==> config.mk <==
export PLATFORM = ihp-sg13g2
export DESIGN_NAME = seg7_dec_display
export DESIGN_NICKNAME = d
export VERILOG_FILES = /design/src/rtl/seg7_dec_display.sv
export SDC_FILE = /design/constraint.sdc
export NUM_CORES = 1
export LEC_CHECK = 0
export BUFFER_PORTS_ARGS = -buffer_cell sg13g2_buf_2
export CAP_MARGIN = 20
export CORE_ASPECT_RATIO = 1.75
export CORE_MARGIN = 22
export CORE_UTILIZATION = 40
export DETAILED_ROUTE_END_ITERATION = 8
export GPL_TIMING_DRIVEN = 0
export PLACE_DENSITY = 0.61
export SYNTH_ARGS = -nofsm -noshare
export SYNTH_HDL_FRONTEND = slang
export SYNTH_SLANG_ARGS = --single-unit
==> constraint.sdc <==
create_clock -name clk -period 1.57 [get_ports clk]
set_clock_uncertainty 0.2 [all_clocks]
set_input_delay 0.2355 -clock clk [delete_from_list [all_inputs] [get_ports clk]]
set_output_delay 0.2355 -clock clk [all_outputs]
set_load 0.02 [all_outputs]
==> src/rtl/seg7_dec_display.sv <==
// Shows the held 8-bit value as 0..255 on a 3-digit multiplexed 7-segment display.
// A shift-add-3 FSM converts to BCD, and a free-running scan drives one digit at a time.
module seg7_dec_display #(
    parameter int DIGIT_CYCLES   = 12000,
    parameter int SEG_ACTIVE_LOW = 1,
    parameter int CA_ACTIVE_LOW  = 1,
    parameter int LZ_BLANK       = 1
) (
    input  logic        clk,
    input  logic        rst,
    input  logic [7:0]  binary,
    output logic [6:0]  seg,
    output logic [2:0]  ca,
    output logic [11:0] bcd,
    output logic        busy
);

    localparam int CW = $clog2(DIGIT_CYCLES);
    localparam logic [CW-1:0] CNT_MAX = CW'(DIGIT_CYCLES - 1);
    localparam logic [6:0] SEG_OFF = (SEG_ACTIVE_LOW != 0) ? 7'h7F : 7'h00;
    localparam logic [2:0] CA_OFF  = (CA_ACTIVE_LOW != 0) ? 3'b111 : 3'b000;

    typedef enum logic [1:0] {IDLE, SHIFT, DONE} state_t;

    state_t      state, state_nxt;
    logic        valid;
    logic [7:0]  last_val;
    logic [7:0]  shreg;
    logic [11:0] acc;
    logic [2:0]  bit_cnt;
    logic        start;

    logic [CW-1:0] cnt;
    logic [1:0]    idx;
    logic [3:0]    nib;
    logic          blank;
    logic [6:0]    pat;
    logic [6:0]    seg_nxt;
    logic [2:0]    ca_nxt;

    function automatic logic [11:0] add3(input logic [11:0] a);
        logic [11:0] r;
        r = a;
        for (int i = 0; i < 3; i++)
            if (r[4*i +: 4] >= 4'd5) r[4*i +: 4] = r[4*i +: 4] + 4'd3;
        return r;
    endfunction

    function automatic logic [6:0] enc(input logic [3:0] n);
        case (n)
            4'd0:    enc = 7'h3F;
            4'd1:    enc = 7'h06;
            4'd2:    enc = 7'h5B;
            4'd3:    enc = 7'h4F;
            4'd4:    enc = 7'h66;
            4'd5:    enc = 7'h6D;
            4'd6:    enc = 7'h7D;
            4'd7:    enc = 7'h07;
            4'd8:    enc = 7'h7F;
            4'd9:    enc = 7'h6F;
            default: enc = 7'h00;
        endcase
    endfunction

    // A never-converted value always starts a pass, so reset reconverts whatever is present.
    assign start = !valid || (binary != last_val);

    always_ff @(posedge clk) begin
        if (!rst) state <= IDLE;
        else      state <= state_nxt;
    end

    always_comb begin
        state_nxt = state;
        case (state)
            IDLE:    if (start) state_nxt = SHIFT;
            SHIFT:   if (bit_cnt == 3'd7) state_nxt = DONE;
            DONE:    state_nxt = IDLE;
            default: state_nxt = IDLE;
        endcase
    end

    always_comb begin
        busy = (state != IDLE);
    end

    always_ff @(posedge clk) begin
        if (!rst) begin
            valid    <= 1'b0;
            last_val <= '0;
            shreg    <= '0;
            acc      <= '0;
            bit_cnt  <= '0;
            bcd      <= '0;
        end else begin
            case (state)
                IDLE: if (start) begin
                    shreg    <= binary;
                    acc      <= '0;
                    last_val <= binary;
                    bit_cnt  <= '0;
                end
                SHIFT: begin
                    {acc, shreg} <= {add3(acc), shreg} << 1;
                    bit_cnt      <= bit_cnt + 3'd1;
                end
                DONE: begin
                    bcd   <= acc;
                    valid <= 1'b1;
                end
                default: ;
            endcase
        end
    end

    always_ff @(posedge clk) begin
        if (!rst) begin
            cnt <= '0;
            idx <= '0;
        end else if (cnt == CNT_MAX) begin
            cnt <= '0;
            idx <= (idx == 2'd2) ? 2'd0 : idx + 2'd1;
        end else begin
            cnt <= cnt + 1'b1;
        end
    end

    always_comb begin
        nib   = '0;
        blank = 1'b0;
        case (idx)
            2'd0: nib = bcd[3:0];
            2'd1: begin
                nib   = bcd[7:4];
                blank = (LZ_BLANK != 0) && (bcd[11:8] == 4'd0) && (bcd[7:4] == 4'd0);
            end
            2'd2: begin
                nib   = bcd[11:8];
                blank = (LZ_BLANK != 0) && (bcd[11:8] == 4'd0);
            end
            default: blank = 1'b1;
        endcase
        pat     = blank ? 7'h00 : enc(nib);
        seg_nxt = (SEG_ACTIVE_LOW != 0) ? ~pat : pat;
        ca_nxt  = (CA_ACTIVE_LOW != 0) ? ~(3'b001 << idx) : (3'b001 << idx);
    end

    always_ff @(posedge clk) begin
        if (!rst) begin
            seg <= SEG_OFF;
            ca  <= CA_OFF;
        end else begin
            seg <= seg_nxt;
            ca  <= ca_nxt;
        end
    end

endmodule

==> results.toml, run 1 <==
[setup_path]
start_kind = "flop"
crit_family = "buffers and inverters"
worstReg2RegEnd = "seg[3]$_SDFF_PN1_"
slowest_stage = "or4_1"
cp_cell_sequence = "buf_1, buf_4, mux2_1, a22oi_1, buf_1, buf_4, o21ai_1, and2_1, or4_1"
arrival_ns = 1.50
path_class = "reg -> reg"
r2r-start = "idx[1]$_SDFFE_PN0P_"
cp-end-kind = "flop"
worst-path-max-fanout = 8
r2r_slack_ns = 0.05
max_stage_delay_ns = 0.19
cp_data_required_time_ns = 1.55
worst-path-buf-inv = 4
r2r_cells = 9

[pwr]
power_frac_comb = 0.039
switching_power_uw = 755
pwr_density_cell_nw_per_um2 = 564
seq_power_share = 0.519
p_clk_frac = 0.442
switching_share = 0.154
power_leakage_uw = 0.545
cellInternalPower_uw = 4140
finalPower_uw = 4900
vdd_ir_drop_max_mv = 4.71

[sta]
relSlewSlack = 0.869
fin_crit_sh = 0.968
drv_fanout = 1
finalCriticalPeriod_ns = 1.52
finalHoldViolCount = 0
finalSetupViolations = 0
max_freq_ghz = 0.658
tightest_slew_ns = 0.328
maxSlewViolCount = 0
layout_setup_ws_ns = 0.0506
tns_ns = 0

[layout]
fin_nets = 574
regArea_um2 = 3530
post_layout_nonfiller_instances = 570
diodes = 0
final_layout_size_suffix_gt1_frac = 0.137
multiInputGateArea_um2 = 2980
area_growth_pct = 29.0
fill_cells = 969

[detailed_routing]
wl_metal2_um = 7260
wire_per_inst_um = 21.2
routed-wl-metal3_um = 4550
antenna_left = 0
drtIter0Drc = 144
dr_wl_metal4_um = 285
first_pass_iters = 4
vias = 3000
drt_wl_total_um = 12100
drc = 0
routed_via_density = 5.26

[clock_network]
h-tree-depth = 4
clk_pin_slew_ns = 0.03
cts_tree = "done"
clockBufferDepth = 2
cts-root-buf = "buf_8"
clock_sinks = 72
cts_made_buffers = 17
worstSkewPairLatency_ns = 0.30

[place]
numPortBuffers = 31
dp_slack_ns = -0.430
dp_cells = 527
place.gp.congestion = 0.501
dp_hpwl_um = 9380

[global_routing]
grt_overflow_total = 0
grt_pass1_vias = 2952
grt_max_degree = 17
antenna_found_initial = 0
grt_pass1_wl_um = 19200
grtUsageTotal = 0.0583

[synth]
syn-mean-instance-area_um2 = 16.5
synth_most_common_cell = "dfrbpq_1"
synth.top_cells.by_area = "dfrbpq_1 (52%), nand2_1 (6.6%), a21oi_1 (4.9%)"
synthTopCellsByCount = "dfrbpq_1 (72), nand2_1 (61), a21oi_1 (36)"
seq_area_frac_synth = 0.524
ys_warn_count = 1
synth_cell_types = 30
synth_ff_type = "dfrbpq_1"
syn-cell-area_um2 = 6730
syn_inst = 407
synth_top_cell_area_share = 0.524
synth_area_leader_cell = "dfrbpq_1"
ys_ff_latch = 72

[hold_path]
min_from = "binary[2]"
min_to = "last_val[2]$_SDFFE_PN0P_"
hold_depth = 3
hold_path_class = "in -> reg"

[job]
maxCapViolCount = 0

[floorplanning]
top_level_ports = 33
die_height_um = 216
nWellTaps = 0
initial_core_util = 0.404
coreArea_um2 = 16700
rows = 45
dieArea_um2 = 30600
die_w_um = 142

[outcome]
violations = "max-fanout violations"
status = "complete, but fails checks"
## worst register-to-register path, stage by stage (launching register included)
cell and delay (ns):
dfrbpq_1 0.17, buf_1 0.07, buf_4 0.12, mux2_1 0.17, a22oi_1 0.10, buf_1 0.12
buf_4 0.13, o21ai_1 0.05, and2_1 0.09, or4_1 0.19
## cell families after synthesis
logic type / count (synthesis) / synth area share
and+or+nand+nor: 179 / 0.226
AOI/OAI and AO/OA: 81 / 0.114
DFF: 72 / 0.524
buffers and inverters: 33 / 0.0353
xor gates and xnor gates: 25 / 0.0539
muxes: 16 / 0.0450
other: 1 / 0.00108
## registers in the layout, indices dropped and copies added (netlist names)
register	count
acc	12
bcd	12
bit_cnt	3
ca	3
cnt	14
idx	2
last_val	8
seg	7
shreg	8
state	2
valid	1
## worst max path at each step
stage / cells past startpoint / start / slack [ns] / endpoint
2_1_floorplan: 6 / binary[2] / 0.13 / acc[2]$_SDFFE_PN0P_
3_3_place_gp: 7 / binary[4] / -0.24 / acc[10]$_SDFFE_PN0P_
3_5_place_dp: 8 / binary[2] / -0.43 / bit_cnt[0]$_SDFFE_PN0P_
4_1_cts: 7 / state[1]$_SDFFE_PN0P_ / -0.01 / bcd[1]$_SDFFE_PN0P_
5_1_grt: 8 / cnt[1]$_SDFF_PP0_ / -0.01 / cnt[11]$_SDFF_PP0_
6_report: 9 / idx[1]$_SDFFE_PN0P_ / 0.05 / seg[3]$_SDFF_PN1_
## power by group through the flow
stage / combinational, uW / clock [uW] / sequential (uW)
finish: 189 / 2170 / 2540
global placement: 170 / 0 / 2560
CTS: 187 / 2210 / 2540
global route: 212 / 2280 / 2540
detailed placement: 180 / 0 / 2560
floorplan: 118 / 0 / 2560
## area by class of cell
type,count,area share
multi-input combinational,301,0.343
clock inverter,8,0.00502
clock buffer,17,0.0863
timing repair buffer,67,0.0717
sequential,72,0.406
tie,72,0.0602
buffer,22,0.0205
inverter,11,0.00690
## layout by cell type, fill, tap and decap left out, types with 9 or more instances in the layout
cell type,Yosys,final
and2_1,24,24
o21ai_1,29,29
nand3_1,9,9
buf_1,20,40
tiehi,1,72
mux2_1,9,9
buf_16,0,16
xnor2_1,16,16
buf_2,1,40
a21oi_1,36,36
dfrbpq_1,72,72
nand2b_1,26,26
nor2_1,26,24
inv_1,11,19
nand2_1,61,60
a22oi_1,14,14
xor2_1,9,9
## metrics by stage
| step | utilization | hold WS, ns | cell area, um2 |
|---|---|---|---|
| 5_1_grt | 0.521 | 0.00416 | 8680 |
| 2_1_floorplan | - | 0.0819 | 7240 |
| 3_5_place_dp | 0.460 | 0.103 | 7660 |
| 6_report | 0.521 | 0.0193 | 8680 |
| 4_1_cts | 0.514 | 0.00471 | 8550 |
| 3_3_place_gp | 0.452 | 0.0968 | 7530 |
## layer usage
layer / vias to the layer above / part of all wire / track usage
Metal5: - / 0 / 0
Metal4: 0 / 0.024 / 0.00124
Metal1: 1667 / - / -
Metal3: 57 / 0.38 / 0.0764
Metal2: 1276 / 0.60 / 0.167
## repair_timing
action / CTS / global route
setup endpoints to repair: 41 / 39
pin swaps: 3 / 4
hold endpoints to repair: 4 / 0
hold buffers: 4 / 0
setup buffers: 3 / 11
resized for setup: 6 / 12
Power figures use the tool's default switching activity.
==> inputs of run 2 (changes only) <==
--- a/config.mk
+++ b/config.mk
@@ -7,7 +7,6 @@
 export LEC_CHECK = 0
 export BUFFER_PORTS_ARGS = -buffer_cell sg13g2_buf_2
 export CAP_MARGIN = 20
-export CORE_ASPECT_RATIO = 1.75
 export CORE_MARGIN = 22
 export CORE_UTILIZATION = 40
 export DETAILED_ROUTE_END_ITERATION = 8
==> results.toml, run 2 (synthesis gave the netlist of run 1 again) <==
[detailed_routing]
vias = 3040
wl_metal2_um = 6810
drc = 0
antenna_left = 0
drtIter0Drc = 166
dr_wl_metal4_um = 284
drt_wl_total_um = 11900
wire_per_inst_um = 20.7
first_pass_iters = 4
routed-wl-metal3_um = 4830
routed_via_density = 5.28

[sta]
drv_fanout = 1
layout_setup_ws_ns = 0.0543
finalSetupViolations = 0
finalHoldViolCount = 0
finalCriticalPeriod_ns = 1.52
tightest_slew_ns = 0.259
max_freq_ghz = 0.660
relSlewSlack = 0.897
fin_crit_sh = 0.965
fin_hold_ws_ns = 0.0472
maxSlewViolCount = 0

[setup_path]
r2r_cells = 9
start_kind = "flop"
path_class = "reg -> reg"
cp-end-kind = "flop"
worstReg2RegEnd = "seg[3]$_SDFF_PN1_"
critPathCapture = "seg[3]$_SDFF_PN1_"
r2r_slack_ns = 0.05
cp_data_required_time_ns = 1.58
worst-path-max-fanout = 8
arrival_ns = 1.53
r2r-start = "idx[1]$_SDFFE_PN0P_"
startpoint = "idx[1]$_SDFFE_PN0P_"

[place]
dp_hpwl_um = 8760
dp_slack_ns = -0.445
dp_cells = 527
place.gp.congestion = 0.495
numPortBuffers = 31

[layout]
regArea_um2 = 3530
fill_cells = 991
multiInputGateArea_um2 = 2970
top_register = "cnt"
postLayoutCoreUtil = 0.505
fin_nets = 580
mostFrequentLayoutCells = "dfrbpq_1 (72), tiehi (72), nand2_1 (61)"
diodes = 0
largest_reg_flops = 14
top_regs = "cnt (14), acc (12), bcd (12)"
area_growth_pct = 25.0
post_layout_nonfiller_instances = 576
final_layout_size_suffix_gt1_frac = 0.135

[pwr]
power_leakage_uw = 0.554
finalPower_uw = 4020
pwr_density_cell_nw_per_um2 = 478
vdd_ir_drop_max_mv = 8.54

[global_routing]
grt_max_degree = 17
grt_pass1_vias = 3045
grtUsageTotal = 0.0548
grt_overflow_total = 0
antenna_found_initial = 0
grt_pass1_wl_um = 19200

[floorplanning]
nWellTaps = 0
dieArea_um2 = 30200
top_level_ports = 33
initial_core_util = 0.404
rows = 34
die_w_um = 174
coreArea_um2 = 16700
die_height_um = 174

[hold_path]
hold_path_class = "in -> reg"

[outcome]
status = "complete, but fails checks"
violations = "max-fanout violations"

[clock_network]
cts_tree = "done"
h-tree-depth = 4
clockBufferDepth = 2
clk_pin_slew_ns = 0.03
cts_made_buffers = 17
clock_sinks = 72
cts-root-buf = "buf_4"
worstSkewPairLatency_ns = 0.33

[job]
maxCapViolCount = 0
==> run 2: changes by cell type in the layout (fill, tap and decap cells not counted), sizes merged <==
cell | previous run | this run
buf | 102 | 104
dlygate4sd3 | 4 | 8
==> run 2: layout make-up <==
| type | instances | share of cell area |
|---|---|---|
| timing repair buffer | 73 | 0.0852 |
| buffer | 22 | 0.0214 |
| multi-input combinational | 301 | 0.353 |
| clock inverter | 8 | 0.00518 |
| inverter | 11 | 0.00712 |
| sequential | 72 | 0.419 |
| clock buffer | 17 | 0.0466 |
| tie | 72 | 0.0621 |
==> run 2: worst min-delay path by stage <==
stage / slack (ns) / depth (start not counted) / start / end
floorplan: 0.08 / 1 / cnt[0]$_SDFF_PP0_ / cnt[0]$_SDFF_PP0_
global placement: 0.1 / 2 / last_val[6]$_SDFFE_PN0P_ / last_val[6]$_SDFFE_PN0P_
detailed placement: 0.11 / 1 / cnt[0]$_SDFF_PP0_ / cnt[0]$_SDFF_PP0_
CTS: 0.03 / 4 / binary[1] / shreg[1]$_SDFFE_PN0P_
global route: 0.02 / 4 / binary[1] / shreg[1]$_SDFFE_PN0P_
finish: 0.05 / 4 / binary[3] / shreg[3]$_SDFFE_PN0P_
==> run 2: what timing repair did <==
item,4_1_cts,5_1_grt
endpoints found under the hold margin,9,0
gates resized for setup,10,8
pin swaps,4,3
setup buffers,4,12
hold buffers,8,0
endpoints found under the setup margin,40,37
==> run 2: stage by stage <==
stage          setup TNS [ns]  instance area, um2
2_1_floorplan               0                7240
3_3_place_gp            -4.68                7530
3_5_place_dp            -7.74                7660
4_1_cts             -0.000352                8290
5_1_grt              -0.00901                8410
6_report                    0                8410
==> run 2: worst max-delay path, stage by stage (launching register included) <==
cell and delay (ns):
dfrbpq_1 0.17, buf_1 0.09, buf_8 0.09, mux2_1 0.16
a22oi_1 0.10, buf_1 0.10, buf_2 0.12, o21ai_1 0.08
and2_1 0.09, or4_1 0.19
==> run 2: per-layer routing <==
layer | up-vias | share of wire | GRT usage
Metal1 | 1688 | - | -
Metal2 | 1298 | 0.57 | 0.143
Metal3 | 52 | 0.41 | 0.0829
Metal4 | 2 | 0.024 | 0
Metal5 | - | 0.00025 | 0
==> run 2: report_power, final <==
group / internal (uW) / switching [uW]
clock: 782 / 513
combinational: 87.2 / 106
sequential: 2520 / 19.6
==> inputs of run 3 (changes only) <==
--- a/config.mk
+++ b/config.mk
@@ -5,13 +5,13 @@
 export SDC_FILE = /design/constraint.sdc
 export NUM_CORES = 1
 export LEC_CHECK = 0
+export ABC_AREA = 1
 export BUFFER_PORTS_ARGS = -buffer_cell sg13g2_buf_2
 export CAP_MARGIN = 20
-export CORE_MARGIN = 22
 export CORE_UTILIZATION = 40
 export DETAILED_ROUTE_END_ITERATION = 8
 export GPL_TIMING_DRIVEN = 0
-export PLACE_DENSITY = 0.61
+export PLACE_DENSITY = 0.62
 export SYNTH_ARGS = -nofsm -noshare
 export SYNTH_HDL_FRONTEND = slang
 export SYNTH_SLANG_ARGS = --single-unit
==> results.toml, run 3 <==
[floorplanning]
nWellTaps = 0
rows = 33
coreArea_um2 = 15800
initial_core_util = 0.410
dieArea_um2 = 26400
die_w_um = 162
top_level_ports = 33
die_height_um = 162

[clock_network]
clockBufferDepth = 2
cts_tree = "done"
cts-root-buf = "buf_4"
worstSkewPairLatency_ns = 0.34
cts_made_buffers = 17
clk_pin_slew_ns = 0.04
clock_sinks = 72
h-tree-depth = 4

[place]
place.gp.congestion = 0.512
dp_slack_ns = -0.480
dp_cells = 550
numPortBuffers = 32
dp_hpwl_um = 8800

[detailed_routing]
wire_per_inst_um = 19.7
antenna_left = 0
drtIter0Drc = 164
drc = 0
routed_via_density = 5.21
vias = 3091
drt_wl_total_um = 11700
first_pass_iters = 4

[global_routing]
grt_pass1_vias = 3045
antenna_found_initial = 0
grt_pass1_wl_um = 19200
grtUsageTotal = 0.0642
grt_max_degree = 17
grt_overflow_total = 0

[layout]
fin_nets = 597
mostFrequentLayoutCells = "tiehi (72), nor2_1 (70), dfrbpq_1 (67)"
largest_reg_flops = 14
final_layout_size_suffix_gt1_frac = 0.143
diodes = 0
final_common_cell = "tiehi"
fill_cells = 927
post_layout_nonfiller_instances = 593
area_growth_pct = 25.2
top_register = "cnt"
top_regs = "cnt (14), acc (12), bcd (12)"

[synth]
synth_area_leader_cell = "dfrbpq_1"
synth_comb_area_leader = "simple AND/OR/NAND/NOR gates"
ys_warn_count = 1
syn_inst = 431
synth-xor-area-share = 0.0134
syn-mean-instance-area_um2 = 15.1
synthTopCellsByCount = "dfrbpq_1 (72), nor2_1 (72), nand2_1 (65)"
synth_ff_type = "dfrbpq_1"
synth_top_cell_area_share = 0.544
ys_ff_latch = 72
synth_cell_types = 29
synthMuxAreaShare = 0
synth_compound_area_frac = 0.118
syn-cell-area_um2 = 6490
seq_area_frac_synth = 0.544
synth.top_cells.by_area = "dfrbpq_1 (54%), nor2_1 (8.1%), nand2_1 (7.3%)"
synth-simple-area-share = 0.260

[sta]
fin_hold_ws_ns = 0.0687
tns_ns = 0
finalSetupViolations = 0
relSlewSlack = 0.910
finalHoldViolCount = 0
max_freq_ghz = 0.675
drv_fanout = 1
layout_setup_ws_ns = 0.0878
rsz0062_at_grt = "false"
tightest_slew_ns = 0.226
fin_crit_sh = 0.944
finalCriticalPeriod_ns = 1.48
maxSlewViolCount = 0

[setup_path]
worst-path-buf-inv = 4
cp-end-kind = "flop"
worst-path-max-fanout = 8
max_stage_delay_ns = 0.20
arrival_ns = 1.49
cp_cell_sequence = "nand2b_1, nand3_1, nor2_2, buf_1, a21oi_2, buf_1, inv_2, buf_2, nand3_1, nand2_1"
start_kind = "flop"
cp_data_required_time_ns = 1.58
crit_family = "buffers and inverters"
path_class = "reg -> reg"
slowest_stage = "dfrbpq_1"

[outcome]
status = "complete, but fails checks"
violations = "max-fanout violations"

[pwr]
vdd_ir_drop_max_mv = 8.41
power_leakage_uw = 0.516
pwr_density_cell_nw_per_um2 = 496

[hold_path]
hold_path_class = "reg -> reg"

[job]
maxCapViolCount = 0
## run 3: changes by cell type in the layout (fill, tap and decap cells not counted), moves of 8 or more
cell | previous run | this run
nand2b_1 | 26 | 9
a22oi_1 | 14 | 3
a21oi_1 | 36 | 44
nor2_1 | 24 | 70
mux2_1 | 9 | 0
buf_1 | 41 | 27
xor2_1 | 9 | 1
nand3_1 | 9 | 22
inv_1 | 19 | 54
xnor2_1 | 16 | 5
nor3_1 | 3 | 11
and2_1 | 24 | 0
## run 3: through the flow
stage                     cell area, um2  power (uW)   util
final                               8120        4030  0.514
after global routing                8120        4180  0.514
after CTS                           8060        4040  0.510
after detailed placement            7410        2730  0.469
after global placement              7290        2720  0.461
after floorplan                     7000        2670      -
## run 3: routing by layer
metal / wire length (um) / track usage / up-vias / share of wire
Metal4: 301 / 0.000688 / 0 / 0.026
Metal1: - / - / 1704 / -
Metal2: 6550 / 0.171 / 1334 / 0.56
Metal3: 4810 / 0.0944 / 53 / 0.41
Metal5: 0 / 0 / - / 0
## run 3: area by class of cell
type	count	area, um2	area share
inverter	51	290	0.0357
buffer	12	129	0.0159
clock inverter	8	43.5	0.00536
clock buffer	17	392	0.0482
sequential	72	3540	0.435
timing repair buffer	66	655	0.0806
tie	72	523	0.0643
multi-input combinational	295	2550	0.314
## run 3: power breakdown
part / switching, uW / internal (uW)
Combinational: 117 / 75.0
Clock: 512 / 783
Sequential: 17.9 / 2520
Total: 647 / 3380
## run 3: cell families (layout without fill, tap and decap cells)
logic type             Yosys count  after routing
AO/OA/AOI/OAI                   83             83
XOR/XNOR                         6              6
buffers and inverters           63            154
flip-flops                      72             72
other                            1             72
AND/OR/NAND/NOR                206            206
## run 3: timing repair
item / CTS / global route
endpoints found under the hold margin: 15 / 0
pin swaps: 3 / 11
hold buffers: 9 / 0
setup buffers: 3 / 7
gates resized for setup: 12 / 12
setup endpoints to repair: 28 / 39
## run 3: path summary, 6_finish.rpt
check / startpoint / end / slack (ns) / cells after the start
setup / recovery: last_val[1]$_SDFFE_PN0P_ / last_val[0]$_SDFFE_PN0P_ / 0.09 / 10
hold / removal: cnt[0]$_SDFF_PP0_ / cnt[0]$_SDFF_PP0_ / 0.07 / 1
setup reg to reg: last_val[1]$_SDFFE_PN0P_ / last_val[0]$_SDFFE_PN0P_ / 0.09 / 10
hold reg to reg: cnt[0]$_SDFF_PP0_ / cnt[0]$_SDFF_PP0_ / 0.07 / 1
